--- config.mk ---
export PLATFORM = ihp-sg13g2
export DESIGN_NAME = conv_result_writer_flat
export DESIGN_NICKNAME = d
export VERILOG_FILES = /design/src/rtl/conv_result_writer_if.sv /design/src/rtl/conv_result_writer.sv /design/src/flat_wrapper.sv
export SDC_FILE = /design/constraint.sdc
export NUM_CORES = 1
export LEC_CHECK = 0
export ABC_AREA = 1
export BUFFER_PORTS_ARGS = -buffer_cell sg13g2_buf_1
export CAP_MARGIN = 0
export CORE_AREA = 20 20 281 284
export DETAILED_ROUTE_END_ITERATION = 7
export DIE_AREA = 0 0 301 304
export PLACE_DENSITY = 0.75
export SYNTH_ARGS = -nofsm -noshare
export SYNTH_HDL_FRONTEND = slang
export SYNTH_SLANG_ARGS = --single-unit
--- constraint.sdc ---
create_clock -name clk_i -period 6.2 [get_ports clk_i]
set_clock_uncertainty 0.1 [all_clocks]
set_input_delay 0.93 -clock clk_i [delete_from_list [all_inputs] [get_ports clk_i]]
set_output_delay 0.93 -clock clk_i [all_outputs]
set_load 0.05 [all_outputs]
--- src/rtl/conv_result_writer_if.sv ---
// conv_result_writer_if: issue, result-pulse, memory-write and status signals of the conv result writer
// Ports:
//   opcode_valid, opcode, opcode_invalid, ra, rb : CUSTOM0 issue bus (ra = out base, rb[CNT_W-1:0] = N)
//   res_valid, res_data                          : one-cycle result pulses from the conv unit
//   mem_wr, mem_addr, mem_data, mem_ack          : LSU write port, held until acked
//   busy, done, overflow, count                  : status
interface conv_result_writer_if #(parameter int CNT_W = 16);
  logic opcode_valid;
  logic [31:0] opcode;
  logic opcode_invalid;
  logic [31:0] ra;
  logic [31:0] rb;
  logic res_valid;
  logic [31:0] res_data;
  logic mem_wr;
  logic [31:0] mem_addr;
  logic [31:0] mem_data;
  logic mem_ack;
  logic busy;
  logic done;
  logic overflow;
  logic [CNT_W-1:0] count;
  modport master (
    output opcode_valid, opcode, opcode_invalid, ra, rb, res_valid, res_data, mem_ack,
    input mem_wr, mem_addr, mem_data, busy, done, overflow, count
  );
  modport slave (
    input opcode_valid, opcode, opcode_invalid, ra, rb, res_valid, res_data, mem_ack,
    output mem_wr, mem_addr, mem_data, busy, done, overflow, count
  );
endinterface

--- src/rtl/conv_result_writer.sv ---
// conv_result_writer: buffers conv result pulses in a FIFO and writes each to out_base + 4*index
// Ports:
//   clk_i : clock
//   rst_i : synchronous active-low reset
//   bus   : conv_result_writer_if.slave (issue bus, result pulses, LSU write port, status)
module conv_result_writer #(
  parameter int FIFO_DEPTH = 8,
  parameter int CNT_W = 16
) (
  input logic clk_i,
  input logic rst_i,
  conv_result_writer_if.slave bus
);
  localparam int AW = $clog2(FIFO_DEPTH);
  typedef enum logic [1:0] {IDLE, ARMED, DONE} state_t;
  state_t state;
  logic [31:0] fifo [FIFO_DEPTH];
  logic [AW:0] wp, rp;
  logic [CNT_W-1:0] n, rx_cnt, wr_cnt, idx;
  logic [31:0] base, addr, data;
  logic wr, ovf, setout, armed, empty, full, ack, pop, push;
  logic unused;
  assign unused = ^{bus.rb[31:CNT_W], bus.ra[1:0], bus.opcode[31:15], bus.opcode[11:7]};
  assign setout = bus.opcode_valid && !bus.opcode_invalid && bus.opcode[6:0] == 7'b0001011 && bus.opcode[14:12] == 3'b011;
  assign armed = state == ARMED;
  assign empty = wp == rp;
  assign full = wp[AW] != rp[AW] && wp[AW-1:0] == rp[AW-1:0];
  assign ack = wr && bus.mem_ack;
  // the output register reloads whenever it is free or being released this cycle
  assign pop = !empty && (!wr || ack);
  // a full FIFO still accepts when the head leaves on the same edge
  assign push = armed && bus.res_valid && rx_cnt < n && (!full || pop);
  // index of the write being loaded: acked writes count before the next one is addressed
  assign idx = wr_cnt + CNT_W'(ack);
  always_ff @(posedge clk_i) begin
    if (!rst_i) begin
      state <= IDLE;
      wp <= '0;
      rp <= '0;
      n <= '0;
      rx_cnt <= '0;
      wr_cnt <= '0;
      base <= '0;
      addr <= '0;
      data <= '0;
      wr <= 1'b0;
      ovf <= 1'b0;
    end else if (setout && !armed) begin
      base <= {bus.ra[31:2], 2'b00};
      n <= bus.rb[CNT_W-1:0];
      rx_cnt <= '0;
      wr_cnt <= '0;
      ovf <= 1'b0;
      wp <= '0;
      rp <= '0;
      state <= bus.rb[CNT_W-1:0] != '0 ? ARMED : IDLE;
    end else begin
      if (push) begin
        fifo[wp[AW-1:0]] <= bus.res_data;
        wp <= wp + 1'b1;
        rx_cnt <= rx_cnt + 1'b1;
      end
      if (armed && bus.res_valid && !push) ovf <= 1'b1;
      if (ack) wr_cnt <= idx;
      if (ack && idx == n) state <= DONE;
      if (pop) begin
        rp <= rp + 1'b1;
        wr <= 1'b1;
        addr <= base + (32'(idx) << 2);
        data <= fifo[rp[AW-1:0]];
      end else if (ack) wr <= 1'b0;
    end
  end
  assign bus.mem_wr = wr;
  assign bus.mem_addr = addr;
  assign bus.mem_data = data;
  assign bus.busy = state == ARMED;
  assign bus.done = state == DONE;
  assign bus.overflow = ovf;
  assign bus.count = wr_cnt;
endmodule

--- src/flat_wrapper.sv ---
// flat-port wrapper written by rule: the top's interface ports become plain ports
module conv_result_writer_flat 
#(
  parameter int FIFO_DEPTH = 8,
  parameter int CNT_W = 16
)
  (clk_i, rst_i, bus_opcode_valid, bus_opcode, bus_opcode_invalid, bus_ra, bus_rb, bus_res_valid, bus_res_data, bus_mem_ack, bus_mem_wr, bus_mem_addr, bus_mem_data, bus_busy, bus_done, bus_overflow, bus_count);
  conv_result_writer_if #(.CNT_W(CNT_W)) bus_i ();
  input logic clk_i;
  input logic rst_i;
  input wire logic [$bits(bus_i.opcode_valid)-1:0] bus_opcode_valid;
  input wire logic [$bits(bus_i.opcode)-1:0] bus_opcode;
  input wire logic [$bits(bus_i.opcode_invalid)-1:0] bus_opcode_invalid;
  input wire logic [$bits(bus_i.ra)-1:0] bus_ra;
  input wire logic [$bits(bus_i.rb)-1:0] bus_rb;
  input wire logic [$bits(bus_i.res_valid)-1:0] bus_res_valid;
  input wire logic [$bits(bus_i.res_data)-1:0] bus_res_data;
  input wire logic [$bits(bus_i.mem_ack)-1:0] bus_mem_ack;
  output wire logic [$bits(bus_i.mem_wr)-1:0] bus_mem_wr;
  output wire logic [$bits(bus_i.mem_addr)-1:0] bus_mem_addr;
  output wire logic [$bits(bus_i.mem_data)-1:0] bus_mem_data;
  output wire logic [$bits(bus_i.busy)-1:0] bus_busy;
  output wire logic [$bits(bus_i.done)-1:0] bus_done;
  output wire logic [$bits(bus_i.overflow)-1:0] bus_overflow;
  output wire logic [$bits(bus_i.count)-1:0] bus_count;
  assign bus_i.opcode_valid = bus_opcode_valid;
  assign bus_i.opcode = bus_opcode;
  assign bus_i.opcode_invalid = bus_opcode_invalid;
  assign bus_i.ra = bus_ra;
  assign bus_i.rb = bus_rb;
  assign bus_i.res_valid = bus_res_valid;
  assign bus_i.res_data = bus_res_data;
  assign bus_i.mem_ack = bus_mem_ack;
  assign bus_mem_wr = bus_i.mem_wr;
  assign bus_mem_addr = bus_i.mem_addr;
  assign bus_mem_data = bus_i.mem_data;
  assign bus_busy = bus_i.busy;
  assign bus_done = bus_i.done;
  assign bus_overflow = bus_i.overflow;
  assign bus_count = bus_i.count;
  conv_result_writer #(.FIFO_DEPTH(FIFO_DEPTH), .CNT_W(CNT_W)) u_core (.clk_i(clk_i), .rst_i(rst_i), .bus(bus_i));
endmodule
== Yosys cells after proc, flatten, opt, wreduce, memory -nomap -nowiden ==
Memory sizes are Yosys's and may differ from the RTL's. A register that Yosys moved wholly into a read port is not among the register bits.
Index checks and enable logic that the tools add are counted.

* Add/sub/neg operators: 5
* Eq/ne operators: 8
* Magnitude comparators: 1
* Muxes and demuxes: 9
* Reduce and logical (&&, ||, !) cells: 27
* Bitwise operators: 2

{| class="wikitable"
|+ Operators by type and width
! kind !! count
|-
| $add 32x18->32 || 1
|-
| $add 16x1->16 || 1
|-
| $add 16x1->16 const B || 1
|-
| $eq 16x16->1 || 1
|-
| $lt 16x16->1 || 1
|-
| $reduce_bool 16->1 || 1
|-
| $logic_and 1x1->1 || 12
|-
| $add 4x1->4 const B || 2
|-
| $eq 7x4->1 const B || 1
|-
| $logic_not 1->1 || 7
|-
| $mux 1 || 7
|-
| $eq 4x4->1 || 1
|-
| $mux 2 || 2
|-
| $reduce_and 2->1 || 2
|-
| $reduce_bool 2->1 || 2
|-
| $eq 3x2->1 const B || 1
|-
| $eq 3x3->1 || 1
|-
| $eq 2x1->1 const B || 1
|-
| $eq 2x2->1 const B || 1
|-
| $logic_or 1x1->1 || 2
|-
| $not 1->1 || 2
|-
| $reduce_or 2->1 || 1
|-
| $ne 1x1->1 || 1
|}

* Flip-flop bits (word level): 122
* Logic and storage cells: 63
* Memories kept: 1
* Input bits: 134
* Bits in writable memories: 256

{| class="wikitable"
|+ Memories
! name !! words !! width !! rd ports !! clocked after Yosys merged registers in !! write ports !! RTL line !! source
|-
| u_core.fifo || 8 || 32 || 1 || 1 || 1 || conv_result_writer.sv:17 || <nowiki>logic [31:0] fifo [FIFO_DEPTH];</nowiki>
|}

== Depth between registers and ports, before layout ==
Gate-level depths: netlist of the first run.

* Depth after elaboration: 9
* Gate-level depth with buffers: 31
* Depth with buffers taken out: 28

== Worst setup path after synthesis of the first run ==
Ideal clock, no wire load.

* Path kind: input to register
* Start point: input port bus_mem_ack
* End point: register u_core.addr[31] (netlist: u_core.bus.mem_addr[31])
* Arrival time: 3.128 ns
* Path slack: 2.854 ns
* Buffers on the path: 4
* Required time: 5.982 ns
* Stages: 27
* Path through: nand3_1 > nor2_2 > nand4_1 > buf_4 > nor3_2 > nand4_1 > buf_4 > nor2_2 > inv_2 > nor2_2 > inv_2 > nor3_2 > xor2_1 > inv_2 > nand2_2 > nor2b_2 > nand3_1 > nand2_2 > nand4_1 > buf_4 > nor3_2 > buf_8 > nand3_1 > nand2_1 > nand2_2 > nor2b_2 > nor2b_1

* Cells in the longest elaborated chain, start to end: 4

{| class="wikitable"
|+ Ends and longest elaborated chain
! what !! RTL line !! source
|-
| from (decl) || flat_wrapper.sv:18 || <nowiki>input wire logic [$bits(bus_i.mem_ack)-1:0] bus_mem_ack;</nowiki>
|-
| $logic_and 1x1->1 (*) || conv_result_writer.sv:28 || <nowiki>assign ack = wr && bus.mem_ack;</nowiki>
|-
| branches (longest 3 deep; another with $add 32x18->32) || n/a ||
|-
| to (signal assigned) || conv_result_writer.sv:69 || <nowiki>addr <= base + (32'(idx) << 2);</nowiki>
|-
| to (decl) || conv_result_writer.sv:20 || <nowiki>logic [31:0] base, addr, data;</nowiki>
|}

Mark *: on every way between the ends.
A chain may end at the register's enable or synchronous reset.

== Worst setup path after layout of the first run ==
Ends and elaborated chain as after synthesis.

==> results of run 1 <==
[tightest hold or removal path: stages, from the launching register on]
cell and delay [ns]:
dfrbpq_1 0.17, inv_1 0.03, a21oi_1 0.05
[cells by family after synthesis]
family,synth area share
AOI/OAI and AO/OA,0.149
other,0.000408
DFF,0.562
xor gates and xnor gates,0.0216
buffers and inverters,0.0614
and+or+nand+nor,0.205
[power by group]
part / switching, mW / total [mW] / internal, mW
registers: 0.000183 / 3.57 / 3.57
clock network: 0.750 / 2.16 / 1.41
logic: 0.0761 / 0.0920 / 0.0156
[cell type report]
type                    count  area [um^2]  area share
clock buffers              65         2750      0.0645
inverters                 168          924      0.0216
multi-input cells        1516        13400       0.314
flip-flops and latches    408        20000       0.468
tie cells                 410         2980      0.0697
repair buffers            362         2630      0.0616
[layer usage]
| layer | GRT usage | routed length [um] |
|---|---|---|
| Metal2 | 0.248 | 37700 |
| Metal3 | 0.157 | 30900 |
| Metal4 | 0.00213 | 2300 |
| Metal5 | 0 | 0 |
[stage by stage]
step / std cells / setup WS, ns / util
floorplan: 2668 / 2.85 / -
global placement: 2864 / 1.95 / 0.587
detailed placement: 2864 / 1.85 / 0.587
CTS: 2929 / 2.17 / 0.628
global route: 2929 / 1.78 / 0.628
finish: 2929 / 2.11 / 0.628
[placed cells by master (no fill, tap or decap), drive strengths merged, types with 100 or more instances in the layout]
cell type	Yosys	layout
nor2	100	100
nand2	414	414
nand2b	142	142
a21oi	163	163
dfrbpq	408	408
nand3	145	145
inv	168	168
buf	166	427
o21ai	364	364
tiehi	1	408
[worst min path at each step]
stage / startpoint / endpoint
2_1_floorplan: u_core.fifo[0][0] / u_core.fifo[0][0]
3_3_place_gp: u_core.bus.mem_data[1] / u_core.bus.mem_data[1]
3_5_place_dp: u_core.bus.mem_data[5] / u_core.bus.mem_data[5]
4_1_cts: u_core.bus.mem_data[5] / u_core.bus.mem_data[5]
5_1_grt: u_core.fifo[3][1] / u_core.fifo[3][1]
6_report: u_core.bus.mem_data[5] / u_core.bus.mem_data[5]
[registers in the layout (all words and copies together), names as in the netlist]
| name | cells |
|---|---|
| u_core.fifo | 256 |
| u_core.bus.mem_data | 32 |
| u_core.base | 30 |
| u_core.bus.mem_addr | 30 |
| u_core.bus.count | 16 |
| u_core.n | 16 |
| u_core.rx_cnt | 16 |
| u_core.rp | 4 |
| u_core.wp | 4 |
| u_core.state | 2 |
| u_core.bus.mem_wr | 1 |
| u_core.bus.overflow | 1 |
==> flow_metrics.env, run 1 <==
export IMPL_status="finished clean"
export IMPL_rows=69
export IMPL_synthDistinctLibCells=33
export IMPL_synth_cell_area_um2=35600
export IMPL_drc=0
export IMPL_final_hold_viol_count=0
export IMPL_insertion_delay_ns=0.35
export IMPL_h_tree_depth=3
export IMPL_nets=3060
export IMPL_crit_start="bus_mem_ack"
export IMPL_post_dp_hpwl_um=54900
export IMPL_rsz0062_at_grt="false"
export IMPL_period_share=0.659
export IMPL_start_util=0.524
export IMPL_die_h_um=304
export IMPL_cts_setup_buffers=0
export IMPL_clockBufferDepth=3
export IMPL_period_needed_ns=4.09
export IMPL_cts_resized_gates=0
export IMPL_io_pin_count=218
export IMPL_cts_tree="done"
export IMPL_grt_overflow=0
export IMPL_wirelength_um=71000
export IMPL_yosys_top_cells_area="dfrbpq_1 56%, o21ai_1 9.3%, nand2_1 8.3%"
export IMPL_critical_path_top_delay_family="simple AND/OR/NAND/NOR gates"
export IMPL_die_x_um=301
export IMPL_n_tap_cell=0
export IMPL_yosys_warnings=1
export IMPL_synth_most_common_cell="dfrbpq_1"
export IMPL_cts_made_buffers=60
export IMPL_routabilityCongestion=0.497
export IMPL_yosysSeqAreaShare=0.562
export IMPL_critical_path_cell_chain="buf_1 -> nand3_1 -> nor2_2 -> nand4_1 -> nor3_2 -> nand4_1 -> nor2_2 -> inv_2 -> nor2_2 -> inv_2 -> nor3_2 -> xor2_1 -> inv_2 -> nand2_2 -> nor2b_2 -> nand3_1 -> nand2_2 -> nand4_1 -> nor3_2 -> nand3_1 -> nand2_1 -> nand2_2 -> nor2b_2 -> nor2b_1"
export IMPL_synthesis_instances=2260
export IMPL_track_usage=0.0998
export IMPL_r2r_cells=23
export IMPL_cp_num_buf_inv=4
export IMPL_ant_nets=0
export IMPL_worstMarginPinSlew_ns=0.475
export IMPL_r2r_start="u_core.bus.mem_wr"
export IMPL_grt_max_degree=9
export IMPL_synth_seq_cells=408
export IMPL_startpoint_type="input pin"
export IMPL_via_per_inst=5.72
export IMPL_place_area_um2=39900
export IMPL_setup_viol=0
export IMPL_power_density_nw_per_um2=136
export IMPL_hold_buffers=0
export IMPL_synth_common_cells="408 x dfrbpq_1, 405 x nand2_1, 364 x o21ai_1"
export IMPL_synth_largest_area_cell="dfrbpq_1"
export IMPL_nFillCells=3518
export IMPL_synthFlopType="dfrbpq_1"
export IMPL_ir_drop_v=0.00515
export IMPL_maxSlewHeadroom=0.810
export IMPL_clk_pin_slew_ns=0.03
export IMPL_area_growth_pct=19.9
export IMPL_whs_ns=0.181
export IMPL_cts_root_buffer="buf_8"
export IMPL_arrival_ns=4.21
export IMPL_die_area_um2=91500
export IMPL_antenna_cells=0
export IMPL_cp_depth=24
export IMPL_final_max_slew_viol_count=0
export IMPL_finalInstanceArea_um2=42700
export IMPL_tns_ns=0
export IMPL_grt_pass1_wl_um=111000
export IMPL_avgSynthCellArea_um2=15.7
export IMPL_drive_gt1_frac=0.0314
export IMPL_cellLeakagePower_nw=1790
export IMPL_max_stage_delay_ns=0.38
export IMPL_maxCapViolations=0
export IMPL_reg2reg_to="u_core.bus.mem_addr[31]"
export IMPL_wl_per_cell_um=24.2
export IMPL_first_global_vias=16900
export IMPL_drv_fanout=0
export IMPL_cts_sinks=408
export IMPL_first_iter_violations=1015
export IMPL_crit_slowest_cell="nand4_1"
export IMPL_worstHoldPathCells=2
export IMPL_fmax_mhz=245
export IMPL_core_um2=68000
export IMPL_first_pass_iters=5
export IMPL_vias=16800
export IMPL_critPathKind="input pin to register"
export IMPL_r2r_slack_ns=2.55
export IMPL_critPathMaxFanout=8
export IMPL_io_buffers=175
export IMPL_synth_top_area_frac=0.562
export IMPL_finalPower_mw=5.82
export IMPL_antenna_found_initial=0
export IMPL_hold_path_class="register to register"
export IMPL_crit_end="u_core.bus.mem_addr[31]"
export IMPL_endpoint_kind="register"
export IMPL_cp_required_ns=6.32
Note: power is estimated with default switching activity, not from simulation.
==> run 2: changes to the inputs <==
--- a/config.mk
+++ b/config.mk
@@ -5,13 +5,13 @@
 export SDC_FILE = /design/constraint.sdc
 export NUM_CORES = 1
 export LEC_CHECK = 0
-export ABC_AREA = 1
+export ABC_AREA = 0
 export BUFFER_PORTS_ARGS = -buffer_cell sg13g2_buf_1
 export CAP_MARGIN = 0
-export CORE_AREA = 20 20 281 284
+export CORE_AREA = 20 20 288 291
 export DETAILED_ROUTE_END_ITERATION = 7
-export DIE_AREA = 0 0 301 304
-export PLACE_DENSITY = 0.75
+export DIE_AREA = 0 0 308 311
+export PLACE_DENSITY = 0.77
 export SYNTH_ARGS = -nofsm -noshare
 export SYNTH_HDL_FRONTEND = slang
 export SYNTH_SLANG_ARGS = --single-unit
==> constraint.sdc (replaced) <==
create_clock -name clk_i -period 3.7 [get_ports clk_i]
set_clock_uncertainty 0.1 [all_clocks]
set_input_delay 0.555 -clock clk_i [delete_from_list [all_inputs] [get_ports clk_i]]
set_output_delay 0.555 -clock clk_i [all_outputs]
set_load 0.05 [all_outputs]
==> run 2 against run 1 <==
Effect of this change: cell count shrank 20%; cell area grew 2.4%; first-iteration DRC count shrank 28%; clock power grew 69%; setup slack lost 1.6 ns; combinational power grew to 21 times the previous value.
==> flow_metrics.env, run 2 <==
export IMPL_status="finished clean"
export IMPL_arrival_ns=3.26
export IMPL_maxSlewHeadroom=0.756
export IMPL_antenna_cells=0
export IMPL_die_h_um=311
export IMPL_hold_path_class="register to register"
export IMPL_track_usage=0.0937
export IMPL_vias=13800
export IMPL_synth_seq_cells=408
export IMPL_first_global_vias=14500
export IMPL_critical_path_cell_chain="buf_1 -> and4_1 -> buf_1 -> a21oi_1 -> and2_1 -> a221oi_1 -> a21o_1 -> a22oi_1 -> a221oi_1 -> nand3_1 -> a21o_2 -> buf_1 -> nand4_1 -> mux2_1 -> a21oi_1"
export IMPL_fmax_mhz=318
export IMPL_clockBufferDepth=3
export IMPL_drive_gt1_frac=0.0346
export IMPL_cp_required_ns=3.81
export IMPL_crit_slowest_cell="a221oi_1"
export IMPL_endpoint_kind="register"
export IMPL_cts_setup_buffers=0
export IMPL_grt_pass1_wl_um=106000
export IMPL_multi_input_area_um2=15500
export IMPL_clk_pin_slew_ns=0.03
export IMPL_holdPathEnd="u_core.bus.mem_addr[11]"
export IMPL_die_area_um2=95800
export IMPL_synthesis_instances=1771
export IMPL_rows=70
export IMPL_layout_cells_non_filler=2340
export IMPL_routabilityCongestion=0.495
export IMPL_cp_num_buf_inv=3
export IMPL_nFillCells=3391
export IMPL_r2r_cells=15
export IMPL_via_per_inst=5.89
export IMPL_core_um2=70900
export IMPL_r2r_slack_ns=0.56
export IMPL_routedLengthmetal2_um=39100
export IMPL_first_pass_iters=5
export IMPL_finalPower_mw=12.0
export IMPL_avgSynthCellArea_um2=21.2
export IMPL_wirelength_um=70200
export IMPL_synth_common_cells="408 x dfrbpq_1, 337 x mux2_1, 180 x buf_1"
export IMPL_cts_root_buffer="buf_8"
export IMPL_dp_cells=2275
export IMPL_whs_ns=0.189
export IMPL_setup_viol=0
export IMPL_grt_overflow=0
export IMPL_rsz0062_at_grt="false"
export IMPL_critPathMostFrequentCell="buf_1"
export IMPL_worstMarginPinSlew_ns=0.612
export IMPL_synthFlopType="dfrbpq_1"
export IMPL_critPathKind="register to register"
export IMPL_reg2reg_to="u_core.bus.mem_addr[26]"
export IMPL_yosys_top_cells_area="dfrbpq_1 53%, mux2_1 16%, mux4_1 6.5%"
export IMPL_tns_ns=0
export IMPL_synth_largest_area_cell="dfrbpq_1"
export IMPL_worstHoldPathCells=2
export IMPL_final_seq_area_um2=20000
export IMPL_wl_per_cell_um=30.0
export IMPL_ant_nets=0
export IMPL_synthDistinctLibCells=38
export IMPL_drc=0
export IMPL_start_util=0.530
export IMPL_n_tap_cell=0
export IMPL_max_stage_delay_ns=0.38
export IMPL_synth_most_common_cell="dfrbpq_1"
export IMPL_drv_fanout=0
export IMPL_io_pin_count=218
export IMPL_wl_metal3_um=29500
export IMPL_area_growth_pct=16.3
export IMPL_r2r_start="u_core.bus.count[1]"
export IMPL_die_x_um=308
export IMPL_fin_util=0.616
export IMPL_h_tree_depth=3
export IMPL_cts_made_buffers=60
export IMPL_synth_cell_area_um2=37600
export IMPL_period_needed_ns=3.14
export IMPL_cts_resized_gates=0
export IMPL_post_dp_hpwl_um=53800
export IMPL_grt_max_degree=9
export IMPL_antenna_found_initial=0
export IMPL_cts_sinks=408
export IMPL_cellLeakagePower_nw=1960
export IMPL_power_density_nw_per_um2=275
export IMPL_cts_tree="done"
export IMPL_final_max_slew_viol_count=0
export IMPL_maxCapViolations=0
export IMPL_io_buffers=175
export IMPL_ir_drop_v=0.00720
export IMPL_yosysSeqAreaShare=0.532
export IMPL_layout_common_cells="408 x dfrbpq_1, 408 x tiehi, 337 x mux2_1, 316 x buf_1, 139 x nor2_1"
export IMPL_final_hold_viol_count=0
export IMPL_startpoint_type="register"
export IMPL_critPathMaxFanout=7
export IMPL_hold_buffers=0
export IMPL_critical_path_top_delay_family="compound AO/OA/AOI/OAI gates"
export IMPL_first_iter_violations=727
export IMPL_wl_metal4_um=1610
export IMPL_synth_top_area_frac=0.532
export IMPL_insertion_delay_ns=0.35
export IMPL_min_from="u_core.bus.mem_addr[11]"
export IMPL_largest_reg_flops=256
export IMPL_period_share=0.850
export IMPL_yosys_warnings=1
export IMPL_nets=2471
run 2: cell types whose count changed after synthesis, sizes merged, moves of 13 or more:
cell / previous run / this run
a21oi: 163 / 55
a22oi: 27 / 14
and2: 18 / 68
buf: 166 / 222
inv: 168 / 36
mux2: 0 / 337
mux4: 0 / 64
nand2: 414 / 63
nand2b: 142 / 21
nand3: 145 / 26
nor2: 100 / 141
nor3: 34 / 53
o21ai: 364 / 50
xor2: 6 / 36
run 2: area by class of cell:
type / count / share of cell area
inverter: 36 / 0.00449
timing repair buffer: 318 / 0.0529
tie: 410 / 0.0681
clock buffer: 65 / 0.0630
sequential: 408 / 0.457
multi-input combinational: 1103 / 0.354
run 2: through the flow:
stage / instance area, um^2 / worst slack [ns]
6_report: 43700 / 0.557
3_5_place_dp: 40900 / 0.310
3_3_place_gp: 40900 / 0.380
2_1_floorplan: 40500 / 0.989
5_1_grt: 43700 / 0.388
4_1_cts: 43700 / 0.602
run 2: layer usage:
metal / vias to the layer above / track usage / part of all wire
Metal1: 7234 / - / -
Metal2: 6293 / 0.240 / 0.56
Metal3: 247 / 0.143 / 0.42
Metal4: 2 / 0.00215 / 0.023
Metal5: - / 0 / 0.00010
run 2: logic make-up (layout without fill, tap and decap cells):
group	Yosys count	count (layout)	share of synthesized area
and+or+nand+nor	469	469	0.111
other	2	410	0.000386
DFF	408	408	0.532
xor gates and xnor gates	91	91	0.0351
buffers and inverters	258	419	0.0562
muxes	401	401	0.228
AOI/OAI and AO/OA	142	142	0.0381
run 2: how the worst max path moves through the flow:
| stage | from | endpoint | slack [ns] | cells past startpoint |
|---|---|---|---|---|
| floorplan | bus_mem_ack | u_core.bus.mem_addr[31] | 0.99 | 20 |
| global placement | bus_mem_ack | u_core.bus.mem_addr[26] | 0.38 | 15 |
| detailed placement | bus_mem_ack | u_core.bus.mem_addr[26] | 0.31 | 15 |
| CTS | u_core.bus.count[1] | u_core.bus.mem_addr[26] | 0.60 | 15 |
| global route | u_core.bus.count[1] | u_core.bus.mem_addr[26] | 0.39 | 15 |
| finish | u_core.bus.count[1] | u_core.bus.mem_addr[26] | 0.56 | 15 |
run 2: where the power goes:
group | total, mW | switching (mW) | internal (mW)
Clock | 3.64 | 1.28 | 2.36
Combinational | 1.94 | 1.09 | 0.855
Sequential | 6.45 | 0.0906 | 6.36
run 2: worst register-to-register path, stage by stage, from the launching register on:
cell and delay (ns):
dfrbpq_1 0.22, buf_1 0.19, and4_1 0.28, buf_1 0.16, a21oi_1 0.08, and2_1 0.09
a221oi_1 0.38, a21o_1 0.25, a22oi_1 0.10, a221oi_1 0.31, nand3_1 0.19, a21o_2 0.21
buf_1 0.14, nand4_1 0.08, mux2_1 0.17, a21oi_1 0.07
==> run 3: changes to the inputs <==
--- a/config.mk
+++ b/config.mk
@@ -5,13 +5,13 @@
 export SDC_FILE = /design/constraint.sdc
 export NUM_CORES = 1
 export LEC_CHECK = 0
-export ABC_AREA = 0
+export ABC_AREA = 1
 export BUFFER_PORTS_ARGS = -buffer_cell sg13g2_buf_1
 export CAP_MARGIN = 0
-export CORE_AREA = 20 20 288 291
+export CORE_AREA = 20 20 281 284
 export DETAILED_ROUTE_END_ITERATION = 7
-export DIE_AREA = 0 0 308 311
-export PLACE_DENSITY = 0.77
+export DIE_AREA = 0 0 301 304
+export PLACE_DENSITY = 0.75
 export SYNTH_ARGS = -nofsm -noshare
 export SYNTH_HDL_FRONTEND = slang
 export SYNTH_SLANG_ARGS = --single-unit
==> constraint.sdc (replaced) <==
create_clock -name clk_i -period 3.2 [get_ports clk_i]
set_clock_uncertainty 0.1 [all_clocks]
set_input_delay 0.48 -clock clk_i [delete_from_list [all_inputs] [get_ports clk_i]]
set_output_delay 0.48 -clock clk_i [all_outputs]
set_load 0.05 [all_outputs]
==> run 3 against run 2 <==
Effect of this change: via count is 22% higher; die area down 4.5%; clock power increased by 15%.
==> flow_metrics.env, run 3 (synthesis results as in run 1) <==
export IMPL_first_iter_violations=915
export IMPL_layout_common_cells="408 x dfrbpq_1, 408 x tiehi, 405 x nand2_1, 384 x buf_1, 364 x o21ai_1"
export IMPL_max_stage_delay_ns=0.16
export IMPL_area_growth_pct=20.7
export IMPL_antenna_found_initial=0
export IMPL_antenna_cells=0
export IMPL_startpoint_type="input pin"
export IMPL_die_area_um2=91500
export IMPL_worst_slack_ns=0.198
export IMPL_crit_start="bus_mem_ack"
export IMPL_clkPwrFrac=0.371
export IMPL_n_tap_cell=0
export IMPL_io_pin_count=218
export IMPL_status="finished clean"
export IMPL_h_tree_depth=3
export IMPL_power_density_nw_per_um2=262
export IMPL_endpoint_kind="register"
export IMPL_core_um2=68000
export IMPL_clk_pin_slew_ns=0.03
export IMPL_routabilityCongestion=0.494
export IMPL_first_pass_iters=5
export IMPL_critPathKind="input pin to register"
export IMPL_switching_share=0.142
export IMPL_final_max_slew_viol_count=0
export IMPL_maxSlewHeadroom=0.793
export IMPL_grt_max_degree=9
export IMPL_clockBufferDepth=3
export IMPL_cts_tree="done"
export IMPL_largest_reg_flops=256
export IMPL_grt_overflow=0
export IMPL_die_x_um=301
export IMPL_fmax_mhz=333
export IMPL_via_per_inst=5.68
export IMPL_wl_per_cell_um=24.3
export IMPL_r2r_start="u_core.bus.mem_wr"
export IMPL_p_comb_frac=0.016
export IMPL_ir_drop_v=0.0108
export IMPL_grt_pass1_wl_um=112000
export IMPL_rows=69
export IMPL_insertion_delay_ns=0.35
export IMPL_power_switching_mw=1.60
export IMPL_crit_slowest_cell="nand2_1"
export IMPL_vias=16800
export IMPL_maxCapViolations=0
export IMPL_nets=3093
export IMPL_cp_required_ns=3.32
export IMPL_wirelength_um=71900
export IMPL_tns_ns=0
export IMPL_critPathMaxFanout=8
export IMPL_io_buffers=175
export IMPL_p_int_mw=9.67
export IMPL_die_h_um=304
export IMPL_drc=0
export IMPL_post_place_ws_ns=-0.139
export IMPL_first_global_vias=16900
export IMPL_cellLeakagePower_nw=1770
export IMPL_track_usage=0.101
export IMPL_cts_sinks=408
export IMPL_start_util=0.524
export IMPL_period_needed_ns=3.00
export IMPL_seq_power_share=0.613
export IMPL_setup_viol=0
export IMPL_cts_root_buffer="buf_8"
export IMPL_ant_nets=0
export IMPL_min_from="u_core.bus.mem_data[5]"
export IMPL_drive_gt1_frac=0.0351
export IMPL_cts_made_buffers=60
export IMPL_final_hold_viol_count=0
export IMPL_post_dp_hpwl_um=56100
export IMPL_drv_fanout=0
export IMPL_critPathMostFrequentCell="nand2_1"
export IMPL_worstMarginPinSlew_ns=0.518
export IMPL_arrival_ns=3.12
export IMPL_period_share=0.938
export IMPL_hold_path_class="register to register"
## run 3: cell types whose count changed in the layout (fill, tap and decap cells not counted), moves of 68 or more
cell,previous run,this run
inv_1,36,163
nand3_1,26,145
a21oi_1,53,163
buf_1,316,384
nand2b_1,21,141
o21ai_1,50,364
mux2_1,337,0
nand2_1,61,405
## run 3: worst max-delay path, delay by kind of cell
family | cells | cell delay [ns]
AND/OR/NAND/NOR | 22 | 1.98
buffers and inverters | 3 | 0.31
XOR/XNOR | 2 | 0.28
AO/OA/AOI/OAI | 1 | 0.06
## run 3: layer usage
metal / vias to the layer above / GRT usage / wire length [um] / part of all wire
Metal1: 8787 / - / - / -
Metal2: 7636 / 0.253 / 38200 / 0.53
Metal3: 412 / 0.159 / 31300 / 0.44
Metal4: 2 / 0.000647 / 2460 / 0.034
Metal5: - / 0 / 8 / 0.00011
## run 3: cell type report
| class | instances | area [um^2] |
|---|---|---|
| tie | 410 | 2980 |
| clock buffer | 65 | 2750 |
| timing repair buffer | 395 | 2920 |
| inverter | 168 | 924 |
| fill | 3503 | 25000 |
| sequential | 408 | 20000 |
| multi-input combinational | 1516 | 13400 |
## run 3: power groups by stage
stage | sequential [mW] | combinational, mW | clock (mW)
after CTS | 6.91 | 0.169 | 4.22
after global routing | 6.90 | 0.204 | 4.40
final | 6.91 | 0.179 | 4.18
after floorplan | 6.97 | 0.100 | 0
after global placement | 6.97 | 0.166 | 0
after detailed placement | 6.97 | 0.168 | 0
## run 3: final timing paths
| path | endpoint | slack [ns] | depth (start not counted) |
|---|---|---|---|
| hold / removal | u_core.bus.mem_data[5] | 0.18 | 2 |
| setup reg to reg | u_core.bus.mem_addr[28] | 0.23 | 21 |
| hold reg to reg | u_core.bus.mem_data[5] | 0.18 | 2 |
| setup / recovery | u_core.bus.mem_addr[28] | 0.20 | 28 |
## run 3: per-stage QoR
step	util	total power, mW	cell area, um^2	hold slack [ns]	std cells
final	0.632	11.3	43000	0.184	2962
after CTS	0.632	11.3	42900	0.187	2961
after global routing	0.632	11.5	43000	0.199	2962
after global placement	0.591	7.13	40200	0.175	2896
after detailed placement	0.591	7.14	40200	0.179	2896
after floorplan	-	7.07	38600	0.166	2668
## run 3: timing repair
action	in CTS	in global routing
endpoints found under the setup margin	0	6
setup buffers	0	1
hold buffers	0	0
gates resized for setup	0	1
